<file path="src/rtl/booth_radix4_seq_mult.sv">
// Sequential radix-4 Booth multiplier: one Booth digit per clock, signed N x N -> 2N.
// Define BOOTH_ZERO_SKIP_EN to finish early once the remaining multiplier bits are all sign.
module booth_radix4_seq_mult #(
    parameter int N = 24
) (
    input  logic           clk,
    input  logic           rst,
    input  logic           in_valid,
    output logic           in_ready,
    input  logic [N-1:0]   multiplicand,
    input  logic [N-1:0]   multiplier,
    output logic           out_valid,
    input  logic           out_ready,
    output logic [2*N-1:0] product,
    output logic           busy
);

    localparam int G  = N / 2;
    localparam int CW = $clog2(G + 1);
    localparam logic [CW-1:0] LAST = CW'(G - 1);

    typedef enum logic [1:0] {
        IDLE,
        RUN,
        DONE
    } state_t;

    state_t           state_q, state_d;
    logic [N-1:0]     a_q, a_d;
    logic [N:0]       b_q, b_d;
    logic [2*N-1:0]   acc_q, acc_d;
    logic [CW-1:0]    cnt_q, cnt_d;

    logic [2*N-1:0]   a_ext;
    logic [2*N-1:0]   pp;
    logic [2*N-1:0]   pp_sh;
    logic [2:0]       grp;
    logic             skip;

    // b_q holds {B, b[-1]}, so bit 2*cnt is the low bit of the current group
    always_comb begin
        a_ext = {{N{a_q[N-1]}}, a_q};
        grp   = 3'(b_q >> {cnt_q, 1'b0});
        case (grp)
            3'b000, 3'b111: pp = '0;
            3'b001, 3'b010: pp = a_ext;
            3'b011:         pp = a_ext << 1;
            3'b100:         pp = -(a_ext << 1);
            default:        pp = -a_ext;
        endcase
        pp_sh = pp << {cnt_q, 1'b0};
    end

`ifdef BOOTH_ZERO_SKIP_EN
    logic [N:0] hi;

    // arithmetic shift leaves only b[N-1:2cnt-1]; all-0 or all-1 adds nothing more
    always_comb begin
        hi   = $signed(b_q) >>> {cnt_q, 1'b0};
        skip = (hi == '0) || (&hi);
    end
`else
    always_comb begin
        skip = 1'b0;
    end
`endif

    always_comb begin
        state_d = state_q;
        a_d     = a_q;
        b_d     = b_q;
        acc_d   = acc_q;
        cnt_d   = cnt_q;
        case (state_q)
            IDLE: begin
                if (in_valid) begin
                    a_d     = multiplicand;
                    b_d     = {multiplier, 1'b0};
                    acc_d   = '0;
                    cnt_d   = '0;
                    state_d = RUN;
                end
            end
            RUN: begin
                if (skip) begin
                    state_d = DONE;
                end else begin
                    acc_d = acc_q + pp_sh;
                    cnt_d = cnt_q + 1'b1;
                    if (cnt_q == LAST) begin
                        state_d = DONE;
                    end
                end
            end
            DONE: begin
                if (out_ready) begin
                    state_d = IDLE;
                end
            end
            default: state_d = IDLE;
        endcase
    end

    always_ff @(posedge clk) begin
        if (rst) begin
            state_q <= IDLE;
            a_q     <= '0;
            b_q     <= '0;
            acc_q   <= '0;
            cnt_q   <= '0;
        end else begin
            state_q <= state_d;
            a_q     <= a_d;
            b_q     <= b_d;
            acc_q   <= acc_d;
            cnt_q   <= cnt_d;
        end
    end

    assign in_ready  = (state_q == IDLE);
    assign out_valid = (state_q == DONE);
    assign busy      = (state_q != IDLE);
    assign product   = (state_q == DONE) ? acc_q : '0;

endmodule

</file>
<file path="config.mk">
export PLATFORM = ihp-sg13g2
export DESIGN_NAME = booth_radix4_seq_mult
export DESIGN_NICKNAME = d
export VERILOG_FILES = /design/src/rtl/booth_radix4_seq_mult.sv
export SDC_FILE = /design/constraint.sdc
export NUM_CORES = 1
export LEC_CHECK = 0
export BUFFER_PORTS_ARGS = -buffer_cell sg13g2_buf_1
export CAP_MARGIN = 20
export CORE_AREA = 20 20 342 313
export CTS_BUF_LIST = sg13g2_buf_4 sg13g2_buf_8
export DETAILED_ROUTE_END_ITERATION = 10
export DIE_AREA = 0 0 362 333
export PLACE_DENSITY = 0.5
export SETUP_SLACK_MARGIN = 0.3
export SYNTH_ARGS = -nofsm -noshare
export SYNTH_HDL_FRONTEND = slang
export SYNTH_SLANG_ARGS = --single-unit
</file>
<file path="constraint.sdc">
create_clock -name clk -period 6.9 [get_ports clk]
set_input_delay 0.69 -clock clk [delete_from_list [all_inputs] [get_ports clk]]
set_output_delay 0.69 -clock clk [all_outputs]
set_load 0.005 [all_outputs]
</file>
==> Word-level counts from Yosys, hierarchy flattened <==
Index checks and enable logic that the tools add are counted.
W data, S select, Z words.
{ "classes": {"shift": 2, "n_addsub": 4, "n_reduce_logical": 9, "eq_ne": 11, "mux": 10} }
{ "ops": {"columns": ["cell", "count"], "rows": [
  ["$pmux W48 S4", 1],
  ["$mux W48", 2],
  ["$neg A48 Y48", 2],
  ["$pmux W48 S2", 1],
  ["$add A48 B48 Y48", 1],
  ["$shl A48 B5 Y48", 1],
  ["$shr A25 B5 Y3", 1],
  ["$pmux W4 S2", 1],
  ["$eq A3 B2 Y1 const B", 2],
  ["$eq A3 B3 Y1 const B", 2],
  ["$mux W2", 3],
  ["$pmux W2 S3", 1],
  ["$add A4 B1 Y4 const B", 1],
  ["$eq A4 B4 Y1 const B", 1],
  ["$mux W4", 1],
  ["$ne A2 B2 Y1 const B", 2],
  ["$reduce_and A2 Y1", 2],
  ["$reduce_bool A2 Y1", 2],
  ["$reduce_or A2 Y1", 2],
  ["$eq A3 B1 Y1 const B", 1],
  ["$logic_not A3 Y1", 1],
  ["$reduce_and A3 Y1", 1],
  ["$eq A2 B1 Y1 const B", 1],
  ["$eq A2 B2 Y1 const B", 1],
  ["other kinds (2)", 2]
]} }
{ "word_totals": {"ff_bits": 102, "word_cells": 41, "inputBits": 52} }

==> Depth between registers and ports, before layout <==
Gate-level depths: netlist of the first run.
{ "depth": {"word_depth": 7, "depth_mapped": 35, "ltp_nobuf": 23} }

==> Worst setup path after synthesis of the first run <==
Ideal clock, no wire load.
{ "synth_path": {"path_kind": "flip-flop to flip-flop", "from": "reg cnt_q[1]", "to": "reg acc_q[47]", "period_less_slack_ns": 3.913, "path_slack_ns": 2.987, "path_stages_with_launch": 34, "arrival_time_ns": 3.793, "cell_sequence": "dfrbpq_1 > buf_16 > mux2_1 > a221oi_1 > or3_1 > buf_8 > nand4_1 > buf_4 > nor2_1 > buf_2 > a221oi_1 > buf_2 > a22oi_1 > buf_4 > a221oi_1 > buf_2 > xnor2_1 > nor4_1 > a221oi_1 > buf_2 > o21ai_1 > buf_2 > nand4_1 > buf_2 > a21oi_2 > nor4_1 > nor4_2 > o21ai_1 > a221oi_1 > o21ai_1 > a221oi_1 > a21oi_2 > a21o_2 > nand3_1"} }
{ "synth_between": {"elab_chain_len": 7, "elab_cells_between_ends": 13, "cone_classes": "add/sub: 1; eq/ne: 5; shift: 2; mux: 2; reduce/logical: 3"} }
{ "synth_lines": {"columns": ["item", "line", "text"], "rows": [
  ["start: declaration", "32", "logic [CW-1:0] cnt_q, cnt_d;"],
  ["start signal: assignment", "116", "cnt_q <= cnt_d;"],
  ["$shr A25 B5 Y3", "43", "grp = 3'(b_q >> {cnt_q, 1'b0});"],
  ["$eq A3 B1 Y1, or another cell as far along", "44", "case (grp)"],
  ["$reduce_or A2 Y1", "44", null],
  ["$pmux W48 S4", "44", null],
  ["$shl A48 B5 Y48 (*)", "51", "pp_sh = pp << {cnt_q, 1'b0};"],
  ["$add A48 B48 Y48 (*)", "88", "acc_d = acc_q + pp_sh;"],
  ["$pmux W48 S2 (*)", "74", "case (state_q)"],
  ["end signal: assignment", "109", "acc_q <= '0;"],
  ["end signal: assignment", "115", "acc_q <= acc_d;"],
  ["end: declaration", "31", "logic [2*N-1:0] acc_q, acc_d;"]
]} }
Every way passes the cells marked *; elsewhere a longest branch is shown, timed or not.
A chain may end at the register's enable or synchronous reset.

==> Worst setup path after layout of the first run <==
{ "layout_path": {"from": "reg cnt_q[3]", "to": "reg acc_q[47]"} }
The elaborated chain is that of the path after synthesis.

==> impl_metrics.toml, run 1 <==
[detailed_routing]
routed_wl_um = 66300
antenna_left = 0
routed_via_density = 6.93
drtIter0Drc = 889
metal2Wirelength_um = 31300
first_pass_iters = 5
vias = 14200
wl_metal4_um = 3980
wl_metal3_um = 30500
drc = 0
wl_per_cell_um = 32.2

[sta]
finClkSkew_ps = 20.8
final.setup.worst_slack_ps = 1380
fmax_ghz = 0.181
setup_viol = 0
hold_viol = 0
finalCritPeriodShare = 0.799
rsz0062_at_grt = "no"
setup_tns_ps = 0
final_max_slew_viol_count = 0
drv_fanout = 1
slew_headroom = 0.772
period_minus_slack_ps = 5520
worst_pin_slew_ps = 572

[placed_design]
finalWeightedCongestion = 0.558
place_ws_ps = 1450
numPortBuffers = 102
dpl_cell_area_mm2 = 0.0232
dp_hpwl_um = 55900

[worst_setup_path]
cp_max_fo = 8
cp_data_required_time_ps = 7040
worstPathArrival_ps = 5650
startpoint_type = "flip-flop"
cp-end-kind = "flip-flop"
crit_type = "flip-flop to flip-flop"

[floorplanning]
dieArea_mm2 = 0.121
coreArea_mm2 = 0.0924
num_rows = 76
io-pin-count = 103
die_y_um = 333
start_util = 0.251
taps = 0
die_w_um = 362

[layout]
diodes = 0
stdcell_area_mm2 = 0.0237
nets = 2100
syn_to_final_growth_pct = 2.18
drive_above_1_share = 0.0253

[clock_network]
cts_setup_buffers = 0
htreeDepth = 4
clockBufferDepth = 2
cts_root_buf = "buf_8"
numCtsBuffers = 17
clk_latency_ps = 270
tritoncts = "done"
cts.clk_slew.worst_paths_ps = 40
hold_buffers = 0
cts_resized = 0
cts_sinks = 102

[run_status]
violations = "fanout limit"
status = "complete, but fails checks"

[synth]
netlist_instances = 1937
synth.area.top_cells = "dfrbpq_1 22%, a21oi_1 7.4%, nand2_1 6.5%"
ys_seq_area_frac = 0.216
synth_top_area_cell = "dfrbpq_1"
synth_cell_types = 42
synth_ff_type = "dfrbpq_1"
synth_top_cell_area_share = 0.216
avgSynthCellArea_um2 = 12.0
syn_area_mm2 = 0.0232
synth_common_cells = "208 x nand2_1, 201 x nor2_1, 188 x a21oi_1, 188 x buf_1, 135 x o21ai_1"
ys_ff_latch = 102
yosys_warnings = 1
synthMostInstantiatedCell = "nand2_1"

[global_route]
grt_max_degree = 17
grt-ovfl-total = 0
grt_pass1_vias = 14000
grt_antenna_before_repair = 0
groute.usage.overall = 0.0706
grt_pass1_wl_um = 99500

[power]
power_density_mw_per_mm2 = 76.8
p_leak_nw = 4330
peakVddDrop_mv = 1.11

[min_path]
hold_path_class = "flip-flop to flip-flop"

[run]
max_cap_violations = 0
## state kept, by name (all words and copies together) (netlist names)
signal and flops:
state_q 2, acc_q 48, b_q 24, a_q 24, cnt_q 4
## worst paths after layout
path                            slack (ps)                  start                      to  depth (start not counted)
worst min register to register         300   b_q[19]$_SDFFE_PP0P_    b_q[19]$_SDFFE_PP0P_                          2
worst min-delay path                   300   b_q[19]$_SDFFE_PP0P_    b_q[19]$_SDFFE_PP0P_                          2
worst max-delay path                  1380  cnt_q[3]$_SDFFE_PP0P_  acc_q[47]$_SDFFE_PP0P_                         26
worst max register to register        1380  cnt_q[3]$_SDFFE_PP0P_  acc_q[47]$_SDFFE_PP0P_                         26
## worst max-delay path, cell delays in order, from the launching register on
cell      delay, ps
dfrbpq_1        220
nor2b_1         330
nand3_1         270
and2_1          160
a221oi_1        500
or2_1           230
buf_1           160
buf_1           180
buf_1           180
nand2_1         100
mux2_1          140
o21ai_1         430
o21ai_1         140
nor4_1          140
a221oi_1        180
o21ai_1         200
nand4_1         370
a21oi_2         150
nor4_1          110
nor4_2          210
o21ai_1         120
a221oi_1        260
o21ai_1         150
a221oi_1        200
a21oi_2          60
a21o_2          140
nand3_1          40
## area by class of cell
| class | count | area (um2) |
|---|---|---|
| clock buffer | 17 | 401 |
| clock inverter | 10 | 54.4 |
| fill | 6613 | 68700 |
| inverter | 73 | 399 |
| multi-input combinational | 1489 | 15200 |
| sequential | 102 | 5000 |
| tie | 102 | 740 |
| timing repair buffer | 263 | 1910 |
## kinds of logic (layout without fill, tap and decap cells)
family,Yosys count,count (layout),synth area share
buf+inv,345,363,0.129
xor+xnor,67,67,0.0420
other cells,1,102,0.000313
simple gates,848,848,0.330
compound gates,529,529,0.239
flops,102,102,0.216
mux,45,45,0.0430
## through the flow
| stage | power [W] | instances | util | hold slack [ps] |
|---|---|---|---|---|
| finish | 0.00182 | 2056 | 0.256 | 297 |
| global route | 0.00191 | 2056 | 0.256 | 325 |
| CTS | 0.00182 | 2056 | 0.256 | 300 |
| detailed placement | 0.00146 | 2029 | 0.251 | 290 |
| global placement | 0.00145 | 2029 | 0.251 | 289 |
| floorplan | 0.00134 | 2038 | - | 277 |
## routing by layer
metal,up-vias,share of wire,GRT usage
Metal2,6637,0.47,0.161
Metal5,-,0.0084,0.00166
Metal1,6982,-,-
Metal3,585,0.46,0.118
Metal4,42,0.060,0.00545
## where the power goes
part | switching (W) | internal, W | total [W]
combinational | 0.000390 | 0.000201 | 0.000591
clock | 0.000169 | 0.000184 | 0.000358
sequential | 0.0000262 | 0.000841 | 0.000867
total | 0.000586 | 0.00123 | 0.00182
## cells in the final DEF, fill, tap and decap left out, types with 29 or more instances in the layout
cell type / synthesis / layout
nand2_1: 208 / 208
nand4_1: 35 / 35
buf_1: 188 / 263
dfrbpq_1: 102 / 102
inv_1: 72 / 82
a221oi_1: 67 / 67
and2_1: 51 / 51
nor4_1: 29 / 29
tiehi: 1 / 102
nor2_1: 201 / 201
a21o_1: 48 / 48
o21ai_1: 135 / 135
xnor2_1: 48 / 48
a21oi_1: 188 / 188
a22oi_1: 81 / 81
mux2_1: 36 / 36
nand3_1: 61 / 61
nor3_1: 86 / 86
nand2b_1: 32 / 32
(Power assumes the default switching activity.)
==> inputs of run 2 (changes only) <==
Settings changed: PLACE_DENSITY 0.5 to 0.51.
Clock period 6.9 ns to 4.55 ns, I/O delays scaled along.
==> run 2 against run 1 <==
Net effect:
- the flow still finishes with violations (fanout limit)
- global-route usage up 0.51 points
- maximum frequency is 26% higher
- clock skew decreased by 11 ps
- register-to-register slack worse by 1200 ps
- sequential share of layout area is 3.5 points lower
- clock power up 51%
- utilization is 5.1 points higher
- critical path depth grew 19
- combinational power grew 100%
- first-iteration DRC count rose by 13%
- power up 68%
- routed wire length up 7.6%
- critical path type unchanged
==> impl_metrics.toml, run 2 (synthesized netlist as in run 1, its figures left out) <==
[layout]
reg_top3 = "acc_q: 48 flops, a_q: 24 flops, b_q: 24 flops"
instances_no_fill = 2542
drive_above_1_share = 0.106
mostFrequentLayoutCell = "buf_1"
regMostFlops = "acc_q"
layout_common_cells = "604 x buf_1, 202 x nand2_1, 190 x nor2_1, 168 x a21oi_1, 135 x o21ai_1"
syn_to_final_growth_pct = 22.3
nFillCells = 6478
largest_register_ffs = 48
diodes = 0
nets = 2586

[sta]
final.setup.worst_slack_ps = 181
setup_viol = 0
rsz0062_at_grt = "yes"
setup_tns_ps = 0
finClkSkew_ps = 10.0
finalHoldWorstSlack_ps = 297
fmax_ghz = 0.229
slew_headroom = 0.767
hold_viol = 0
worst_pin_slew_ps = 584
drv_fanout = 1
final_max_slew_viol_count = 0
period_minus_slack_ps = 4370
finalCritPeriodShare = 0.960

[clock_network]
htreeDepth = 4
numCtsBuffers = 17
tritoncts = "done"
cts_sinks = 102
cts.clk_slew.worst_paths_ps = 40
clockBufferDepth = 2
hold_buffers = 0
clk_latency_ps = 260
cts_root_buf = "buf_8"

[detailed_routing]
first_pass_iters = 4
antenna_left = 0
drtIter0Drc = 1005
routed_via_density = 6.33
drc = 0
routed_wl_um = 71300
wl_per_cell_um = 28.1
vias = 16100

[worst_setup_path]
path_common_cell = "buf_1"
critPathTopFamily = "buffers and inverters"
rr_worst_depth = 45
cp_max_fo = 8
cp-end-kind = "flip-flop"
r2r-start = "cnt_q[2]$_SDFFE_PP0P_"
crit_type = "flip-flop to flip-flop"
r2r_end = "acc_q[35]$_SDFFE_PP0P_"
startpoint_type = "flip-flop"
cp_data_required_time_ps = 4690
worstPathArrival_ps = 4510
crit_slowest_cell = "or4_1"
reg2reg_slack_ps = 180
crit_buf_inv = 30
slowest_delay_ps = 220

[run_status]
status = "complete, but fails checks"
violations = "fanout limit"

[min_path]
hold_start = "b_q[15]$_SDFFE_PP0P_"
hold_path_class = "flip-flop to flip-flop"
holdPathEnd = "b_q[15]$_SDFFE_PP0P_"
holdPathStages = 2

[floorplanning]
coreArea_mm2 = 0.0924
io-pin-count = 103
start_util = 0.251
taps = 0
die_y_um = 333
num_rows = 76
die_w_um = 362
dieArea_mm2 = 0.121

[global_route]
grt-ovfl-total = 0
grt_pass1_vias = 15400
grt_antenna_before_repair = 0
grt_pass1_wl_um = 108000
groute.usage.overall = 0.0756
grt_max_degree = 17

[power]
power_density_mw_per_mm2 = 107
p_leak_nw = 4080
peakVddDrop_mv = 2.96
power_w = 0.00304

[placed_design]
finalWeightedCongestion = 0.532
dp.cells = 2341
dp_hpwl_um = 58200
numPortBuffers = 102
place_ws_ps = -13.7

[run]
max_cap_violations = 0
## run 2: worst max path at each step
stage                           from                     end  slack (ps)  depth (start not counted)
6_report       cnt_q[2]$_SDFFE_PP0P_  acc_q[35]$_SDFFE_PP0P_         180                         45
5_1_grt        cnt_q[1]$_SDFFE_PP0P_  acc_q[44]$_SDFFE_PP0P_        -110                         31
4_1_cts        cnt_q[1]$_SDFFE_PP0P_  acc_q[35]$_SDFFE_PP0P_         300                         31
3_5_place_dp   cnt_q[1]$_SDFFE_PP0P_  acc_q[44]$_SDFFE_PP0P_         -10                         28
3_3_place_gp   cnt_q[3]$_SDFFE_PP0P_  acc_q[44]$_SDFFE_PP0P_          90                         29
2_1_floorplan  cnt_q[1]$_SDFFE_PP0P_  acc_q[47]$_SDFFE_PP0P_         640                         33
## run 2: where the power goes
part / internal (W) / switching, W / total (W)
logic: 0.000504 / 0.000680 / 0.00118
registers: 0.00128 / 0.0000417 / 0.00132
clock network: 0.000280 / 0.000258 / 0.000541
## run 2: timing repair
item / in CTS / in global routing
resized for setup: 63 / 105
endpoints found under the setup margin: 21 / 34
setup buffers: 114 / 60
pin swaps: 56 / 123
## run 2: metal layers
metal | up-vias | wire, um | GRT usage | share of wire
Metal5 | - | 433 | 0.00107 | 0.0061
Metal3 | 713 | 32100 | 0.124 | 0.45
Metal4 | 23 | 4590 | 0.00255 | 0.064
Metal1 | 7961 | - | - | -
Metal2 | 7398 | 34200 | 0.181 | 0.48
## run 2: through the flow
step / cell area [um2] / util
3_3_place_gp: 25800 / 0.279
6_report: 28300 / 0.307
5_1_grt: 28300 / 0.307
4_1_cts: 27400 / 0.297
2_1_floorplan: 23900 / -
3_5_place_dp: 25800 / 0.279
## run 2: cell type report
type | instances | area (um2) | area share
flip-flops and latches | 102 | 5000 | 0.177
inverters | 73 | 399 | 0.0141
tie cells | 102 | 740 | 0.0261
multi-input cells | 1489 | 15500 | 0.548
clock buffers | 17 | 401 | 0.0142
repair buffers | 749 | 6210 | 0.219
clock inverters | 10 | 54.4 | 0.00192
## run 2: worst reg2reg max path: cells and delay by family (launching register included)
kind | cells | stage delay, ps
muxes | 1 | 130
DFF | 1 | 200
AOI/OAI and AO/OA | 8 | 850
and+or+nand+nor | 6 | 900
buffers and inverters | 30 | 2190
==> inputs of run 3 (changes only) <==
Settings changed: CORE_AREA 20 20 342 313 to 20 20 275 253, DIE_AREA 0 0 362 333 to 0 0 295 273, PLACE_DENSITY 0.51 to 0.69.
==> run 3 against run 2 <==
Net effect:
- the flow finishes with violations (fanout limit, setup timing)
- first-iteration DRC count up 39%
- flip-flop and latch count did not move
- maximum frequency down 5.0%
- critical path depth is 11 lower
- clock power rose by 6.1%
- via count is 1.9% lower
- clock skew grew 2.3 ps
- non-clock buffer count fell by 211
- routed wire length decreased by 9.1%
- die area fell by 33%
- worst setup slack lost 230 ps
- combinational power decreased by 8%
==> impl_metrics.toml, run 3 (synthesized netlist as in run 1, its figures left out) <==
[floorplanning]
die_w_um = 295
dieArea_mm2 = 0.0805
start_util = 0.401
die_y_um = 273
io-pin-count = 103
num_rows = 60
taps = 0
coreArea_mm2 = 0.0577

[worst_setup_path]
cp_data_required_time_ps = 4680
crit_type = "flip-flop to flip-flop"
cp-end-kind = "flip-flop"
cp_max_fo = 5
endpoint = "acc_q[31]$_SDFFE_PP0P_"
slowest_delay_ps = 260
rr_worst_depth = 34
r2r_end = "acc_q[31]$_SDFFE_PP0P_"
reg2reg_slack_ps = -50
r2r-start = "cnt_q[1]$_SDFFE_PP0P_"
worstPathArrival_ps = 4730
startpoint_type = "flip-flop"
path_common_cell = "buf_1"
crit_start = "cnt_q[1]$_SDFFE_PP0P_"
crit_slowest_cell = "or4_1"

[run_status]
status = "complete, but fails checks"
violations = "fanout limit, setup timing"

[sta]
finalCritPeriodShare = 1.01
final.setup.worst_slack_ps = -49.2
slew_headroom = 0.772
fmax_ghz = 0.217
rsz0062_at_grt = "yes"
finalHoldWorstSlack_ps = 300
setup_viol = 4
final_max_slew_viol_count = 0
finClkSkew_ps = 12.3
drv_fanout = 1
hold_viol = 0
worst_pin_slew_ps = 572
period_minus_slack_ps = 4600

[layout]
layout_common_cells = "460 x buf_1, 202 x nand2_1, 190 x nor2_1, 166 x a21oi_1, 135 x o21ai_1"
reg_top3 = "acc_q: 48 flops, a_q: 24 flops, b_q: 24 flops"
largest_register_ffs = 48
regMostFlops = "acc_q"
mostFrequentLayoutCell = "buf_1"
syn_to_final_growth_pct = 14.2
regArea_mm2 = 0.00500
final_util = 0.458
diodes = 0
drive_above_1_share = 0.0867
nFillCells = 3635
nets = 2375
multiInputGateArea_mm2 = 0.0155

[global_route]
grt_max_degree = 17
grt_pass1_vias = 14400
grt_pass1_wl_um = 96300
groute.usage.overall = 0.101
grt_antenna_before_repair = 0
grt-ovfl-total = 0

[detailed_routing]
vias = 15800
routed_wl_um = 64800
drtIter0Drc = 1394
routed_via_density = 6.77
wl_per_cell_um = 27.8
drc = 0
antenna_left = 0
first_pass_iters = 5

[clock_network]
htreeDepth = 4
hold_buffers = 0
cts.clk_slew.worst_paths_ps = 50
numCtsBuffers = 17
cts_sinks = 102
clockBufferDepth = 2
clk_latency_ps = 250
cts_root_buf = "buf_8"
tritoncts = "done"

[placed_design]
finalWeightedCongestion = 0.577
place_ws_ps = -7.30
dp_hpwl_um = 50700
numPortBuffers = 102

[run]
max_cap_violations = 0

[min_path]
hold_path_class = "flip-flop to flip-flop"

[power]
p_leak_nw = 2050
peakVddDrop_mv = 2.49
power_density_mw_per_mm2 = 112
-- run 3: changes by cell type in the layout (fill, tap and decap cells not counted), sizes merged --
cell  delta
buf    -211
-- run 3: worst min-delay path by stage --
stage                              start                    to  slack [ps]  depth (start not counted)
finish               b_q[6]$_SDFFE_PP0P_   b_q[6]$_SDFFE_PP0P_         300                          2
CTS                 b_q[14]$_SDFFE_PP0P_  b_q[14]$_SDFFE_PP0P_         300                          2
global route        b_q[14]$_SDFFE_PP0P_  b_q[14]$_SDFFE_PP0P_         310                          2
floorplan           b_q[10]$_SDFFE_PP0P_  b_q[10]$_SDFFE_PP0P_         280                          2
global placement     b_q[9]$_SDFFE_PP0P_   b_q[9]$_SDFFE_PP0P_         290                          2
detailed placement  b_q[14]$_SDFFE_PP0P_  b_q[14]$_SDFFE_PP0P_         290                          2
-- run 3: routing by layer --
| metal | up-vias | share of wire | GRT usage | wire length (um) |
|---|---|---|---|---|
| Metal1 | 7539 | - | - | - |
| Metal2 | 7182 | 0.46 | 0.236 | 29800 |
| Metal4 | 61 | 0.090 | 0.00712 | 5820 |
| Metal3 | 1008 | 0.44 | 0.166 | 28600 |
| Metal5 | - | 0.0096 | 0.000905 | 625 |
-- run 3: repair_timing --
action / in CTS / in global routing
gates resized for setup: 38 / 98
setup buffers: 77 / 116
endpoints found under the setup margin: 16 / 26
pin swaps: 51 / 112
-- run 3: through the flow --
step           power [W]  TNS [ps]  cell area [um2]  cells
2_1_floorplan    0.00204         0            23900   2038
3_3_place_gp     0.00220         0            23900   2111
5_1_grt          0.00310     -2020            26400   2331
6_report         0.00297      -110            26400   2331
3_5_place_dp     0.00222     -7.30            23900   2111
4_1_cts          0.00285         0            25100   2215
-- run 3: area by class of cell --
class,count,share of cell area
clock buffers,17,0.0152
clock inverters,10,0.00206
inverters,73,0.0151
multi-input cells,1489,0.587
flip-flops and latches,102,0.189
tie cells,102,0.0280
repair buffers,538,0.163
-- run 3: worst max-delay path: cells and delay by family, from the launching register on --
family / cells / cell delay (ps)
buffers and inverters: 14 / 1170
AOI/OAI and AO/OA: 8 / 1240
DFF: 1 / 220
muxes: 1 / 190
and+or+nand+nor: 9 / 1410
xor gates and xnor gates: 2 / 280
-- run 3: where the power goes --
part | total [W] | internal (W) | switching, W
Clock | 0.000574 | 0.000281 | 0.000292
Sequential | 0.00131 | 0.00127 | 0.0000399
Combinational | 0.00108 | 0.000433 | 0.000647
